### config.mk
export PLATFORM = asap7
export DESIGN_NAME = rec_play_ctrl_flat
export DESIGN_NICKNAME = d
export VERILOG_FILES = /design/src/rtl/rec_play_ctrl_pkg.sv /design/src/rtl/rec_play_ctrl_if.sv /design/src/rtl/rec_play_ctrl_sample_tick_gen.sv /design/src/rtl/rec_play_ctrl.sv /design/src/flat_wrapper.sv
export SDC_FILE = /design/constraint.sdc
export NUM_CORES = 1
export LEC_CHECK = 0
export BUFFER_PORTS_ARGS = -buffer_cell BUFx4_ASAP7_75t_R
export CORE_MARGIN = 1.2
export CORE_UTILIZATION = 40
export CORNER = TC
export CTS_CLUSTER_DIAMETER = 8
export DETAILED_ROUTE_END_ITERATION = 10
export SYNTH_ARGS = -nofsm -noshare
export SYNTH_HDL_FRONTEND = slang
export SYNTH_HIERARCHICAL = 1
export SYNTH_MINIMUM_KEEP_SIZE = 0
export SYNTH_SLANG_ARGS = --single-unit
### constraint.sdc
# times in ps, capacitances in fF
create_clock -name clk -period 630 [get_ports clk]
set_clock_uncertainty 10 [all_clocks]
set_input_delay 63 -clock clk [delete_from_list [all_inputs] [get_ports clk]]
set_output_delay 63 -clock clk [all_outputs]
set_load 1 [all_outputs]
### src/rtl/rec_play_ctrl_pkg.sv
// Shared types for the multi-slot record/playback controller.
// Sequencer states plus a width helper for slot indices.
package rec_play_pkg;

  typedef enum logic [1:0] {
    IDLE,
    RECORD,
    PLAY,
    DONE
  } state_t;

  // Index width for n items; never below one bit
  function automatic int clog2w(input int n);
    return (n <= 2) ? 1 : $clog2(n);
  endfunction

endpackage

### src/rtl/rec_play_ctrl_if.sv
// Button front end and sample RAM bus of the record/play controller.
// master is the front end / RAM side, slave is the controller.
interface rec_play_if #(
  parameter int ADDR_W    = 16,
  parameter int NUM_SLOTS = 4
);
  import rec_play_pkg::*;

  localparam int SLOT_W = clog2w(NUM_SLOTS);

  logic                     btn_record;
  logic                     btn_play;
  logic                     btn_stop;
  logic [SLOT_W-1:0]        slot_sel;
  logic                     loop_en;
  logic                     mem_we;
  logic                     mem_re;
  logic [SLOT_W+ADDR_W-1:0] mem_addr;
  logic                     sample_tick;
  logic                     idle;
  logic                     recording;
  logic                     playing;
  logic                     done;
  logic                     err_empty;

  modport master (
    output btn_record, btn_play, btn_stop,
    output slot_sel, loop_en,
    input  mem_we, mem_re, mem_addr,
    input  sample_tick, idle, recording,
    input  playing, done, err_empty
  );

  modport slave (
    input  btn_record, btn_play, btn_stop,
    input  slot_sel, loop_en,
    output mem_we, mem_re, mem_addr,
    output sample_tick, idle, recording,
    output playing, done, err_empty
  );

endinterface

### src/rtl/rec_play_ctrl_sample_tick_gen.sv
// Sample-rate divider: one-cycle tick every CLK_PER_SAMPLE clocks.
// Held at zero whenever en is low so each take starts phase-aligned.
module sample_tick_gen #(
  parameter int CLK_PER_SAMPLE = 2268
) (
  input  logic clk,
  input  logic reset,
  input  logic en,
  output logic tick
);

  localparam int CW = $clog2(CLK_PER_SAMPLE);
  localparam logic [CW-1:0] LAST = CW'(CLK_PER_SAMPLE - 1);

  logic [CW-1:0] cnt_q;

  assign tick = en && (cnt_q == LAST);

  // Free-run 0..LAST while enabled, clear otherwise
  always_ff @(posedge clk or posedge reset) begin
    if (reset) begin
      cnt_q <= '0;
    end else if (!en || cnt_q == LAST) begin
      cnt_q <= '0;
    end else begin
      cnt_q <= cnt_q + CW'(1);
    end
  end

endmodule

### src/rtl/rec_play_ctrl.sv
// Multi-slot record/playback sequencer driving the sample RAM.
// Per-slot take lengths live in flops and are written on record exit.
module rec_play_ctrl
  import rec_play_pkg::*;
#(
  parameter int ADDR_W         = 16,
  parameter int NUM_SLOTS      = 4,
  parameter int CLK_PER_SAMPLE = 2268
) (
  input  logic     clk,
  input  logic     reset,
  rec_play_if.slave bus
);

  localparam int SLOT_W = clog2w(NUM_SLOTS);
  localparam int LW     = ADDR_W + 1;

  state_t            state_q;
  state_t            state_d;
  logic [SLOT_W-1:0] slot_q;
  logic [ADDR_W-1:0] ptr_q;
  logic [LW-1:0]     len_q [NUM_SLOTS];
  logic              err_q;

  logic              active;
  logic              tick;
  logic              start;
  logic              ptr_inc;
  logic              ptr_clr;
  logic              len_we;
  logic              err_set;
  logic [LW-1:0]     len_act;
  logic [LW-1:0]     len_sel;
  logic [LW-1:0]     len_rec;
  logic              last_rd;

  assign active = (state_q == RECORD) || (state_q == PLAY);

  sample_tick_gen #(
    .CLK_PER_SAMPLE(CLK_PER_SAMPLE)
  ) u_tick (
    .clk  (clk),
    .reset(reset),
    .en   (active),
    .tick (tick)
  );

  assign len_act = len_q[slot_q];
  assign len_sel = len_q[bus.slot_sel];
  assign len_rec = {1'b0, ptr_q} + LW'(tick);
  assign last_rd = ({1'b0, ptr_q} == len_act - LW'(1));

  // State register
  always_ff @(posedge clk or posedge reset) begin
    if (reset) begin
      state_q <= IDLE;
    end else begin
      state_q <= state_d;
    end
  end

  // Next-state and datapath control decode
  always_comb begin
    state_d = state_q;
    start   = 1'b0;
    ptr_inc = 1'b0;
    ptr_clr = 1'b0;
    len_we  = 1'b0;
    err_set = 1'b0;
    unique case (state_q)
      IDLE: begin
        if (bus.btn_record) begin
          state_d = RECORD;
          start   = 1'b1;
        end else if (bus.btn_play) begin
          if (len_sel != '0) begin
            state_d = PLAY;
            start   = 1'b1;
          end else begin
            err_set = 1'b1;
          end
        end
      end
      RECORD: begin
        if (bus.btn_stop || (tick && ptr_q == '1)) begin
          len_we  = 1'b1;
          state_d = DONE;
        end else if (tick) begin
          ptr_inc = 1'b1;
        end
      end
      PLAY: begin
        if (bus.btn_stop) begin
          state_d = DONE;
        end else if (tick) begin
          if (!last_rd) begin
            ptr_inc = 1'b1;
          end else if (bus.loop_en) begin
            ptr_clr = 1'b1;
          end else begin
            state_d = DONE;
          end
        end
      end
      DONE: begin
        state_d = IDLE;
      end
      default: begin
        state_d = IDLE;
      end
    endcase
  end

  // Slot latch, sample pointer, take lengths, empty-slot flag
  always_ff @(posedge clk or posedge reset) begin
    if (reset) begin
      slot_q <= '0;
      ptr_q  <= '0;
      err_q  <= 1'b0;
      for (int i = 0; i < NUM_SLOTS; i++) begin
        len_q[i] <= '0;
      end
    end else begin
      err_q <= err_set;
      if (start) begin
        slot_q <= bus.slot_sel;
        ptr_q  <= '0;
      end else if (ptr_clr) begin
        ptr_q <= '0;
      end else if (ptr_inc) begin
        ptr_q <= ptr_q + ADDR_W'(1);
      end
      if (len_we) begin
        len_q[slot_q] <= len_rec;
      end
    end
  end

  assign bus.idle        = (state_q == IDLE);
  assign bus.recording   = (state_q == RECORD);
  assign bus.playing     = (state_q == PLAY);
  assign bus.done        = (state_q == DONE);
  assign bus.err_empty   = err_q;
  assign bus.sample_tick = tick;
  assign bus.mem_we      = (state_q == RECORD) && tick;
  assign bus.mem_re      = (state_q == PLAY) && tick;
  assign bus.mem_addr    = active ? {slot_q, ptr_q} : '0;

endmodule

### src/flat_wrapper.sv
// flat-port wrapper written by rule: the top's interface ports become plain ports
module rec_play_ctrl_flat import rec_play_pkg::*;
#(
  parameter int ADDR_W         = 16,
  parameter int NUM_SLOTS      = 4,
  parameter int CLK_PER_SAMPLE = 2268
)
  (clk, reset, bus_btn_record, bus_btn_play, bus_btn_stop, bus_slot_sel, bus_loop_en, bus_mem_we, bus_mem_re, bus_mem_addr, bus_sample_tick, bus_idle, bus_recording, bus_playing, bus_done, bus_err_empty);
  rec_play_if #(.ADDR_W(ADDR_W), .NUM_SLOTS(NUM_SLOTS)) bus_i ();
  input  logic clk;
  input  logic reset;
  input wire logic [$bits(bus_i.btn_record)-1:0] bus_btn_record;
  input wire logic [$bits(bus_i.btn_play)-1:0] bus_btn_play;
  input wire logic [$bits(bus_i.btn_stop)-1:0] bus_btn_stop;
  input wire logic [$bits(bus_i.slot_sel)-1:0] bus_slot_sel;
  input wire logic [$bits(bus_i.loop_en)-1:0] bus_loop_en;
  output wire logic [$bits(bus_i.mem_we)-1:0] bus_mem_we;
  output wire logic [$bits(bus_i.mem_re)-1:0] bus_mem_re;
  output wire logic [$bits(bus_i.mem_addr)-1:0] bus_mem_addr;
  output wire logic [$bits(bus_i.sample_tick)-1:0] bus_sample_tick;
  output wire logic [$bits(bus_i.idle)-1:0] bus_idle;
  output wire logic [$bits(bus_i.recording)-1:0] bus_recording;
  output wire logic [$bits(bus_i.playing)-1:0] bus_playing;
  output wire logic [$bits(bus_i.done)-1:0] bus_done;
  output wire logic [$bits(bus_i.err_empty)-1:0] bus_err_empty;
  assign bus_i.btn_record = bus_btn_record;
  assign bus_i.btn_play = bus_btn_play;
  assign bus_i.btn_stop = bus_btn_stop;
  assign bus_i.slot_sel = bus_slot_sel;
  assign bus_i.loop_en = bus_loop_en;
  assign bus_mem_we = bus_i.mem_we;
  assign bus_mem_re = bus_i.mem_re;
  assign bus_mem_addr = bus_i.mem_addr;
  assign bus_sample_tick = bus_i.sample_tick;
  assign bus_idle = bus_i.idle;
  assign bus_recording = bus_i.recording;
  assign bus_playing = bus_i.playing;
  assign bus_done = bus_i.done;
  assign bus_err_empty = bus_i.err_empty;
  rec_play_ctrl #(.ADDR_W(ADDR_W), .NUM_SLOTS(NUM_SLOTS), .CLK_PER_SAMPLE(CLK_PER_SAMPLE)) u_core (.clk(clk), .reset(reset), .bus(bus_i));
endmodule
==> impl_metrics.tcl, run 1 <==
set metrics [dict create \
    run_status "finished clean" \
    finalCriticalPeriod_ps 602 \
    cts_inserted_buffers 9 \
    post-place-ws_ps 34.1 \
    clk_latency_ps 72 \
    slew-limit-headroom_pct 49.1 \
    die_area_um2 326 \
    cts_setup_buffers 0 \
    fin_area_um2 108 \
    cts_hold_buffers 1 \
    crit_type "reg -> reg" \
    clkSinkCount 101 \
    crit_start "u_core/slot_q[1]$_DFFE_PP0P_" \
    routabilityCongestion 0.556 \
    avgViaCountPerCell 7.28 \
    start_util_pct 40.8 \
    first_iter_violations 209 \
    slew_violations 0 \
    multi_input_area_um2 51.9 \
    layout-drive-gt1-share_pct 27.4 \
    vdd_drop_max_uv 2700 \
    wire_per_inst_um 2.23 \
    ctsLongestPathBuffers 2 \
    placed_cell_area_um2 105 \
    n_antenna_cell 0 \
    core_um2 240 \
    fp.dieH_um 18.0 \
    yosysSeqAreaShare_pct 39.1 \
    crit_required_ps 675 \
    leakage_nw 78.4 \
    rows 57 \
    cp.arrival_ps 647 \
    cts-htree-levels 3 \
    io_buffers 33 \
    path_max_fanout 17 \
    setup_tns_ps 0 \
    overflow 0 \
    post_cts_resized 0 \
    track_usage_pct 8.21 \
    fin_ws_ps 28.0 \
    drt-pass1-iter-count 4 \
    worstMarginPinSlew_ps 163 \
    power_per_cell_area_nw_per_um2 9580 \
    num-fill-cells 1319 \
    area_growth_pct 9.85 \
    fin_crit_sh_pct 95.6 \
    min_path_type "in -> async" \
    grt_max_degree 50 \
    ant_nets 0 \
    hold_viol 0 \
    max_freq_mhz 1660 \
    drc 0 \
    regToRegStartpoint "u_core/slot_q[1]$_DFFE_PP0P_" \
    regArea_um2 38.3 \
    end_kind "register" \
    worstReg2RegEnd "u_core/ptr_q[9]$_DFFE_PP0P_" \
    drv_cap 0 \
    root_buffer "BUFx4" \
    reg2regPathDepth 11 \
    clkSlewWorstSetupHoldPaths_ps 35 \
    die_w_um 18.0 \
    rsz0062_at_grt "no" \
    ys_ff_latch 101 \
    finalSetupViolCount 0 \
    syn-instance-count 720 \
    hpwl_um 1600 \
    reg2reg_slack_ps 28 \
    io_pins 34 \
    totalWireLength_um 2130 \
    synth_warnings 34 \
    syn_area_um2 97.9 \
    cp-start-kind "register" \
    grt_pass1_vias 6185 \
    avgSynthCellArea_um2 0.136 \
    grt_first_pass_wirelength_um 3380 \
    vias 6944 \
    netlist-cell-type-count 43 \
    fin_util_pct 44.8 \
    cts_tree "built" \
    nets 843 \
]
-- synth_stat cells (all sizes together) --
| master | instances | share of area (%) |
|---|---|---|
| OA22 | 1 | 0.15 |
| AND2 | 17 | 1.6 |
| AOI21 | 12 | 1.4 |
| NOR2 | 114 | 10 |
| OA211 | 30 | 3.6 |
| AO21 | 96 | 9.0 |
| DFFASRHQN | 101 | 39 |
| OR2 | 20 | 1.8 |
| AOI22 | 1 | 0.15 |
| OA21 | 20 | 2.1 |
| OAI22 | 2 | 0.30 |
| OR3 | 25 | 2.3 |
| AO32 | 1 | 0.12 |
| AND3 | 18 | 1.8 |
| AO211 | 1 | 0.24 |
| OA31 | 1 | 0.22 |
| OAI21 | 22 | 2.6 |
| OR5 | 2 | 0.24 |
| OR4 | 20 | 2.1 |
| AND4 | 20 | 2.1 |
| NAND2 | 46 | 4.1 |
| TIEHI | 2 | 0.089 |
| XOR2 | 6 | 0.98 |
| BUF | 47 | 5.3 |
| INV | 57 | 2.5 |
| AO22 | 1 | 0.13 |
| NOR3 | 4 | 0.65 |
| AND5 | 7 | 0.83 |
| XNOR2 | 25 | 4.1 |
| AOI211 | 1 | 0.18 |
-- layer usage --
layer / global-route usage, % / wire length, um / up-vias / share of wire (%)
M1: - / - / 2567 / -
M2: 21.1 / 916 / 3958 / 43
M3: 15.8 / 1020 / 373 / 48
M4: 1.66 / 160 / 46 / 7.5
M5: 1.70 / 39 / 0 / 1.8
M6: 0 / 0 / 0 / 0
M7: 0 / 0 / - / 0
-- cells by family after synthesis --
kind of cell | synth area share, %
and+or+nand+nor | 27.7
DFF | 39.1
xor gates and xnor gates | 5.09
AOI/OAI and AO/OA | 20.2
buffers and inverters | 7.81
other | 0.0893
-- through the flow --
stage	power [W]	instances	hold WS (ps)
3_3_place_gp	0.000913	936	57.6
2_1_floorplan	0.000849	819	53.7
3_5_place_dp	0.000914	936	56.8
6_report	0.00103	954	1.38
4_1_cts	0.00103	953	2.34
5_1_grt	0.00107	954	4.80
-- critical path, cell delays in order (launching register included) --
cell and delay (ps):
DFFASRHQNx1 64, INVx1 46, OA211x2 66, OR4x1 56, OR3x1 61, OR4x1 48, XOR2x2 34, AND5x1 38
AND4x2 44, OAI22x1 35, NOR2x1 42, AO32x1 36
-- report_power, final --
group          internal [W]  leakage [nW]  switching (W)  total (W)
combinational      0.000295          60.3       0.000285   0.000580
sequential         0.000251          15.7      0.0000821   0.000333
clock             0.0000402          2.37      0.0000771   0.000117
-- area by class of cell --
class,instances,share of cell area (%)
clock buffer,10,1.04
sequential,101,35.6
clock inverter,6,0.881
inverter,57,2.34
tap,114,3.09
timing repair buffer,52,4.70
tie,101,4.11
multi-input combinational,513,48.3
-- how the worst max path moves through the flow --
| stage | end | slack, ps | cells past startpoint |
|---|---|---|---|
| detailed placement | u_core/ptr_q[9]$_DFFE_PP0P_ | 34 | 12 |
| global placement | u_core/ptr_q[9]$_DFFE_PP0P_ | 39 | 11 |
| floorplan | u_core/ptr_q[13]$_DFFE_PP0P_ | 82 | 14 |
| CTS | u_core/ptr_q[9]$_DFFE_PP0P_ | 32 | 12 |
| global route | u_core/ptr_q[3]$_DFFE_PP0P_ | 8 | 11 |
| finish | u_core/ptr_q[9]$_DFFE_PP0P_ | 28 | 11 |
-- sequential cells by signal (all words and copies together) (netlist names) --
signal,count
u_core/u_tick/cnt_q,12
u_core/slot_q,2
u_core/ptr_q,16
u_core/state_q,2
u_core/len_q,68
u_core/bus.err_empty,1
-- placed cells by master (no fill, tap or decap), types with 12 or more instances in the layout --
cell type | synthesis | final
DFFASRHQNx1 | 101 | 101
OA211x2 | 30 | 30
BUFx4 | 0 | 42
AO21x2 | 31 | 31
OR3x1 | 21 | 21
XNOR2x2 | 24 | 24
NOR2x1 | 113 | 113
AND2x2 | 16 | 16
NAND2x1 | 46 | 46
INVx1 | 57 | 56
AND3x1 | 15 | 15
OA21x2 | 20 | 20
TIEHIx1 | 2 | 101
OAI21x1 | 22 | 22
AOI21x1 | 12 | 12
AO21x1 | 65 | 65
OR4x1 | 19 | 19
AND4x1 | 19 | 19
BUFx3 | 9 | 16
OR2x2 | 20 | 20
Note: power is estimated with default switching activity, not from simulation.
==> run 2, diff against run 1 <==
--- a/config.mk
+++ b/config.mk
@@ -6,11 +6,12 @@
 export NUM_CORES = 1
 export LEC_CHECK = 0
 export BUFFER_PORTS_ARGS = -buffer_cell BUFx4_ASAP7_75t_R
-export CORE_MARGIN = 1.2
 export CORE_UTILIZATION = 40
 export CORNER = TC
 export CTS_CLUSTER_DIAMETER = 8
 export DETAILED_ROUTE_END_ITERATION = 10
+export PLACE_DENSITY = 0.69
+export SLEW_MARGIN = 10
 export SYNTH_ARGS = -nofsm -noshare
 export SYNTH_HDL_FRONTEND = slang
 export SYNTH_HIERARCHICAL = 1
==> run 2 against run 1 <==
Net effect: first-iteration DRC count fell by 27%; die area decreased by 4.4%; total power is 1.4% lower; global-route usage about the same; worst setup slack lost 11 ps; cell count did not move; hold slack improved by 4.0 ps; core utilization is 0.16 points lower; sequential share of layout area grew 0.13 points.
==> impl_metrics.tcl, run 2 (synthesis results as in run 1) <==
set metrics [dict create \
    rsz0062_at_grt "no" \
    power_per_cell_area_nw_per_um2 9480 \
    routabilityCongestion 0.596 \
    core_um2 240 \
    hold_viol 0 \
    grt_max_degree 56 \
    crit_top_cell "OR4x1" \
    holdWs_ps 5.37 \
    max_freq_mhz 1630 \
    drv_cap 0 \
    ant_nets 0 \
    area_growth_pct 9.45 \
    crit_type "reg -> reg" \
    timing.critical_path.slowest_stage_cell "DFFASRHQNx1" \
    overflow 0 \
    run_status "finished clean" \
    cts_inserted_buffers 9 \
    vias 7018 \
    root_buffer "BUFx4" \
    die_area_um2 311 \
    grt_pass1_vias 5933 \
    drt-pass1-iter-count 4 \
    crit_required_ps 671 \
    grt_first_pass_wirelength_um 3190 \
    cts-htree-levels 3 \
    clkSinkCount 101 \
    layout-drive-gt1-share_pct 27.4 \
    slew_violations 0 \
    rows 57 \
    slew-limit-headroom_pct 29.8 \
    min_path_type "in -> async" \
    cp.arrival_ps 655 \
    post-place-ws_ps 36.8 \
    finalCriticalPeriod_ps 613 \
    fin_util_pct 44.6 \
    setup_tns_ps 0 \
    largest_reg_flops 68 \
    path_max_fanout 46 \
    clkSlewWorstSetupHoldPaths_ps 32 \
    totalWireLength_um 2090 \
    post_cts_resized 0 \
    end_kind "register" \
    drc 0 \
    reg_top3 "u_core/len_q x68, u_core/ptr_q x16, u_core/u_tick/cnt_q x12" \
    first_iter_violations 152 \
    finalSetupViolCount 0 \
    cts_tree "built" \
    cts_setup_buffers 0 \
    die_w_um 17.6 \
    io_buffers 33 \
    final_common_cell "NOR2x1" \
    clk_latency_ps 68 \
    io_pins 34 \
    cp-start-kind "register" \
    ctsLongestPathBuffers 2 \
    fp.dieH_um 17.6 \
    n_antenna_cell 0 \
    track_usage_pct 8.16 \
    hpwl_um 1530 \
    fin_ws_ps 16.8 \
    top_register "u_core/len_q" \
    fin_crit_sh_pct 97.3 \
    leakage_nw 78.3 \
    nets 843 \
    final_cell_mix "113 x NOR2x1, 101 x DFFASRHQNx1, 101 x TIEHIx1" \
    avgViaCountPerCell 7.36 \
    power_w 0.00102 \
    vdd_drop_max_uv 3190 \
    crit_path_max_incr_delay_ps 68 \
    worstMarginPinSlew_ps 225 \
    path_cells "BUFx6f > NAND2x1 > OA211x2 > OR4x1 > OR3x1 > OR4x1 > XOR2x2 > AND5x1 > AND4x2 > OAI22x1 > NOR2x1 > AO32x1" \
    start_util_pct 40.8 \
    cts_hold_buffers 0 \
    wire_per_inst_um 2.19 \
]
## run 2: layout make-up
type / count / area (um^2)
fillers: 1224 / 133
multi-input cells: 513 / 51.9
flip-flops and latches: 101 / 38.3
well taps: 114 / 3.32
tie cells: 101 / 4.42
clock buffers: 12 / 1.27
repair buffers: 52 / 5.09
inverters: 57 / 2.52
clock inverters: 4 / 0.379
## run 2: power breakdown
part	internal, W	switching, W
registers	0.000251	0.0000820
logic	0.000295	0.000281
clock network	0.0000391	0.0000680
total	0.000585	0.000431
## run 2: stage by stage
stage,cells,cell area (um^2)
2_1_floorplan,819,102
3_3_place_gp,938,106
3_5_place_dp,938,106
4_1_cts,954,107
5_1_grt,954,107
6_report,954,107
## run 2: worst paths after layout
path | start | to | slack, ps | cells past startpoint
min reg2reg | u_core/ptr_q[13]$_DFFE_PP0P_ | u_core/ptr_q[13]$_DFFE_PP0P_ | 59 | 1
max | u_core/slot_q[0]$_DFFE_PP0P_ | u_core/ptr_q[9]$_DFFE_PP0P_ | 17 | 12
min in group clk | bus_btn_play | u_core/bus.err_empty$_DFF_PP0_ | 6 | 2
max in group asynchronous | reset | u_core/len_q[5]$_DFFE_PP0P_ | 450 | 3
max reg2reg | u_core/slot_q[0]$_DFFE_PP0P_ | u_core/ptr_q[9]$_DFFE_PP0P_ | 17 | 12
min | reset | u_core/ptr_q[6]$_DFFE_PP0P_ | 5 | 2
## run 2: metal layers
| layer | share of wire, % | wire length (um) | vias to the layer above | GRT usage, % |
|---|---|---|---|---|
| M5 | 1.2 | 24 | 0 | 1.29 |
| M6 | 0 | 0 | 0 | 0 |
| M4 | 9.6 | 200 | 25 | 1.72 |
| M2 | 41 | 848 | 4005 | 20.8 |
| M3 | 49 | 1010 | 420 | 16.1 |
| M1 | - | - | 2568 | - |
| M7 | 0 | 0 | - | 0 |
## run 2: critical path: cells and delay by family (launching register included)
family                    cells  cell delay (ps)
AOI/OAI and AO/OA             3              116
xor gates and xnor gates      1               34
buffers and inverters         1               39
DFF                           1               68
and+or+nand+nor               7              304
==> run 3, diff against run 2 <==
--- a/config.mk
+++ b/config.mk
@@ -5,7 +5,9 @@
 export SDC_FILE = /design/constraint.sdc
 export NUM_CORES = 1
 export LEC_CHECK = 0
+export ABC_AREA = 1
 export BUFFER_PORTS_ARGS = -buffer_cell BUFx4_ASAP7_75t_R
+export CORE_MARGIN = 1.2
 export CORE_UTILIZATION = 40
 export CORNER = TC
 export CTS_CLUSTER_DIAMETER = 8
==> run 3 against run 2 <==
Net effect: register-to-register slack gained 16 ps; critical path type unchanged; global-route usage shrank 0.44 points; clock-buffer cell count grew 1; critical endpoint is now u_core/ptr_q[10]$_DFFE_PP0P_; critical path depth grew 3; die area grew 22%; first-iteration DRC count grew 20%; via count grew 12%.
==> impl_metrics.tcl, run 3 <==
set metrics [dict create \
    run_status "finished clean" \
    io_pins 34 \
    post_cts_resized 0 \
    reg2reg_slack_ps 33 \
    wl_m3_um 1220 \
    fin_ws_ps 32.6 \
    synth-compound-area-share_pct 16.9 \
    clkSlewWorstSetupHoldPaths_ps 33 \
    n_antenna_cell 0 \
    drt-m2-wl_um 951 \
    finalSetupViolCount 0 \
    end_kind "register" \
    path_cells "BUFx3 > NOR2x1 > AO22x1 > NOR2x1 > XOR2x2 > OR2x2 > NAND2x1 > INVx1 > OAI21x1 > NOR2x1 > NAND2x1 > NOR2x1 > AOI21x1 > NAND2x1 > OAI21x1" \
    grt_first_pass_wirelength_um 3770 \
    yosys.area_share.simple_pct 35.4 \
    overflow 0 \
    combPwrFrac_pct 67.4 \
    final_cell_mix "203 x NOR2x1, 102 x INVx1, 101 x DFFASRHQNx1, 101 x TIEHIx1, 86 x NAND2x1" \
    area_growth_pct 8.29 \
    regToRegStartpoint "u_core/slot_q[0]$_DFFE_PP0P_" \
    reg_top3 "u_core/len_q x68, u_core/ptr_q x16, u_core/u_tick/cnt_q x12" \
    yosysSeqAreaShare_pct 32.6 \
    grt_pass1_vias 7085 \
    synthArstFlopShare_pct 100 \
    power_frac_seq_pct 22.7 \
    syn-instance-count 914 \
    worstReg2RegEnd "u_core/ptr_q[10]$_DFFE_PP0P_" \
    cts_tree "built" \
    crit_required_ps 669 \
    worstMarginPinSlew_ps 189 \
    synth_most_common_cell "NOR2x1" \
    yosys.area.top_type "DFFASRHQNx1" \
    final_common_cell "NOR2x1" \
    finalCriticalPeriod_ps 597 \
    avgViaCountPerCell 6.81 \
    netlist-cell-type-count 36 \
    power_w 0.00119 \
    track_usage_pct 7.72 \
    critPathTopFamily "simple AND/OR/NAND/NOR gates" \
    power_per_cell_area_nw_per_um2 9350 \
    syn_area_um2 117 \
    rows 62 \
    io_buffers 33 \
    drc 0 \
    avgSynthCellArea_um2 0.128 \
    routed-wl-m4_um 185 \
    start_util_pct 41.1 \
    crit_path_max_incr_delay_ps 90 \
    timing.critical_path.slowest_stage_cell "DFFASRHQNx1" \
    hpwl_um 1840 \
    synth_commonest_cells "203 x NOR2x1, 103 x INVx1, 101 x DFFASRHQNx1, 86 x NAND2x1, 80 x AO21x1" \
    fin_crit_sh_pct 94.8 \
    layout-drive-gt1-share_pct 18.8 \
    reg2regPathDepth 15 \
    leakage_nw 92.8 \
    die_area_um2 381 \
    p_sw_share_pct 53.5 \
    cts_inserted_buffers 9 \
    crit_type "reg -> reg" \
    clk_latency_ps 71 \
    largest_reg_flops 68 \
    cp.arrival_ps 636 \
    synth_warnings 34 \
    yosys.area.top_type_share_pct 32.6 \
    ant_nets 0 \
    min_path_type "in -> async" \
    slew_violations 0 \
    yosys.area_share.xor_xnor_pct 6.29 \
    top_register "u_core/len_q" \
    p_clk_share_pct 9.9 \
    post-place-ws_ps 44.9 \
    path_max_fanout 20 \
    rsz0062_at_grt "no" \
    root_buffer "BUFx4" \
    fp.dieH_um 19.5 \
    slew-limit-headroom_pct 40.9 \
    synth_area_leaders "DFFASRHQNx1 33%, NOR2x1 15%, NAND2x1 6.4%, OAI21x1 6.4%, AO21x1 6.0%" \
    vdd_drop_max_uv 2680 \
    totalWireLength_um 2400 \
    synth_comb_area_leader "simple AND/OR/NAND/NOR gates" \
    core_um2 286 \
    synth_flop_cell "DFFASRHQNx1" \
    wire_per_inst_um 2.07 \
    vias 7884 \
    die_w_um 19.5 \
    switchingPower_w 0.000635 \
    ys_ff_latch 101 \
    clkSinkCount 101 \
    num-fill-cells 1435 \
    crit_top_cell "NOR2x1" \
    ctsLongestPathBuffers 2 \
    cp-start-kind "register" \
    grt_max_degree 52 \
    setup_tns_ps 0 \
    cts-htree-levels 3 \
    drv_cap 0 \
    post_synth_fa_ha_maj_area_fraction_pct 0 \
    cts_hold_buffers 0 \
    nets 1036 \
    first_iter_violations 182 \
    hold_viol 0 \
    routabilityCongestion 0.580 \
    internal_power_w 0.000552 \
    path_buf_inv 2 \
    cts_setup_buffers 0 \
    max_freq_mhz 1670 \
    drt-pass1-iter-count 3 \
]
==> run 3: cell types whose count changed after synthesis, moves of 15 or more <==
cell | previous run | this run
NAND2x2 | 0 | 22
XOR2x2 | 6 | 37
NAND2x1 | 46 | 86
AO21x2 | 31 | 0
NOR2x1 | 113 | 203
OR2x2 | 20 | 1
XNOR2x2 | 24 | 9
OAI21x1 | 22 | 64
INVx1 | 57 | 103
OR4x1 | 19 | 0
OR3x1 | 21 | 0
AO21x1 | 65 | 80
OA211x2 | 30 | 2
AOI21x1 | 12 | 31
==> run 3: worst max path at each step <==
stage                                       start                            to  slack, ps  depth (start not counted)
detailed placement   u_core/slot_q[1]$_DFFE_PP0P_  u_core/ptr_q[10]$_DFFE_PP0P_         45                         15
finish               u_core/slot_q[0]$_DFFE_PP0P_  u_core/ptr_q[10]$_DFFE_PP0P_         33                         15
CTS                  u_core/slot_q[1]$_DFFE_PP0P_  u_core/ptr_q[12]$_DFFE_PP0P_         42                         15
floorplan           u_core/state_q[1]$_DFFE_PP0P_   u_core/ptr_q[4]$_DFFE_PP0P_        134                         17
global placement     u_core/slot_q[1]$_DFFE_PP0P_  u_core/ptr_q[12]$_DFFE_PP0P_         50                         15
global route         u_core/slot_q[1]$_DFFE_PP0P_  u_core/ptr_q[10]$_DFFE_PP0P_         14                         15
==> run 3: through the flow <==
| stage | instances | cell area [um^2] | utilization [%] | hold slack (ps) |
|---|---|---|---|---|
| floorplan | 1013 | 122 | - | 49.8 |
| global placement | 1140 | 125 | 43.7 | 53.6 |
| detailed placement | 1140 | 125 | 43.7 | 53.0 |
| CTS | 1156 | 127 | 44.4 | 2.68 |
| global route | 1157 | 127 | 44.5 | 6.35 |
| finish | 1157 | 127 | 44.5 | 8.21 |
==> run 3: cells by family after synthesis <==
kind of cell           after synthesis
AO/OA/AOI/OAI                      189
buffers and inverters              155
AND/OR/NAND/NOR                    421
flip-flops                         101
other                                2
XOR/XNOR                            46
==> run 3: area by class of cell <==
class	count	area [um^2]	share of cell area [%]
Clock inverter	3	0.496	0.390
Inverter	111	5.09	4.01
Tap cell	124	3.62	2.85
Multi-Input combinational cell	656	68.8	54.2
Tie cell	101	4.42	3.48
Clock buffer	13	1.57	1.24
Timing Repair Buffer	48	4.72	3.72
Sequential cell	101	38.3	30.1
==> run 3: routing by layer <==
metal  up-vias  track usage (%)  part of all wire (%)
M1        3005                -                     -
M2        4445             18.4                    40
M3         401             16.2                    51
M4          33             1.49                   7.7
M5           0             1.38                   1.5
M6           0                0                     0
M7           -                0                     0
==> run 3: power by group through the flow <==
stage	clock, W	combinational [W]	sequential (W)
global route	0.000124	0.000838	0.000272
floorplan	0	0.000761	0.000258
finish	0.000118	0.000800	0.000269
detailed placement	0	0.000799	0.000273
global placement	0	0.000794	0.000273
CTS	0.000119	0.000801	0.000268
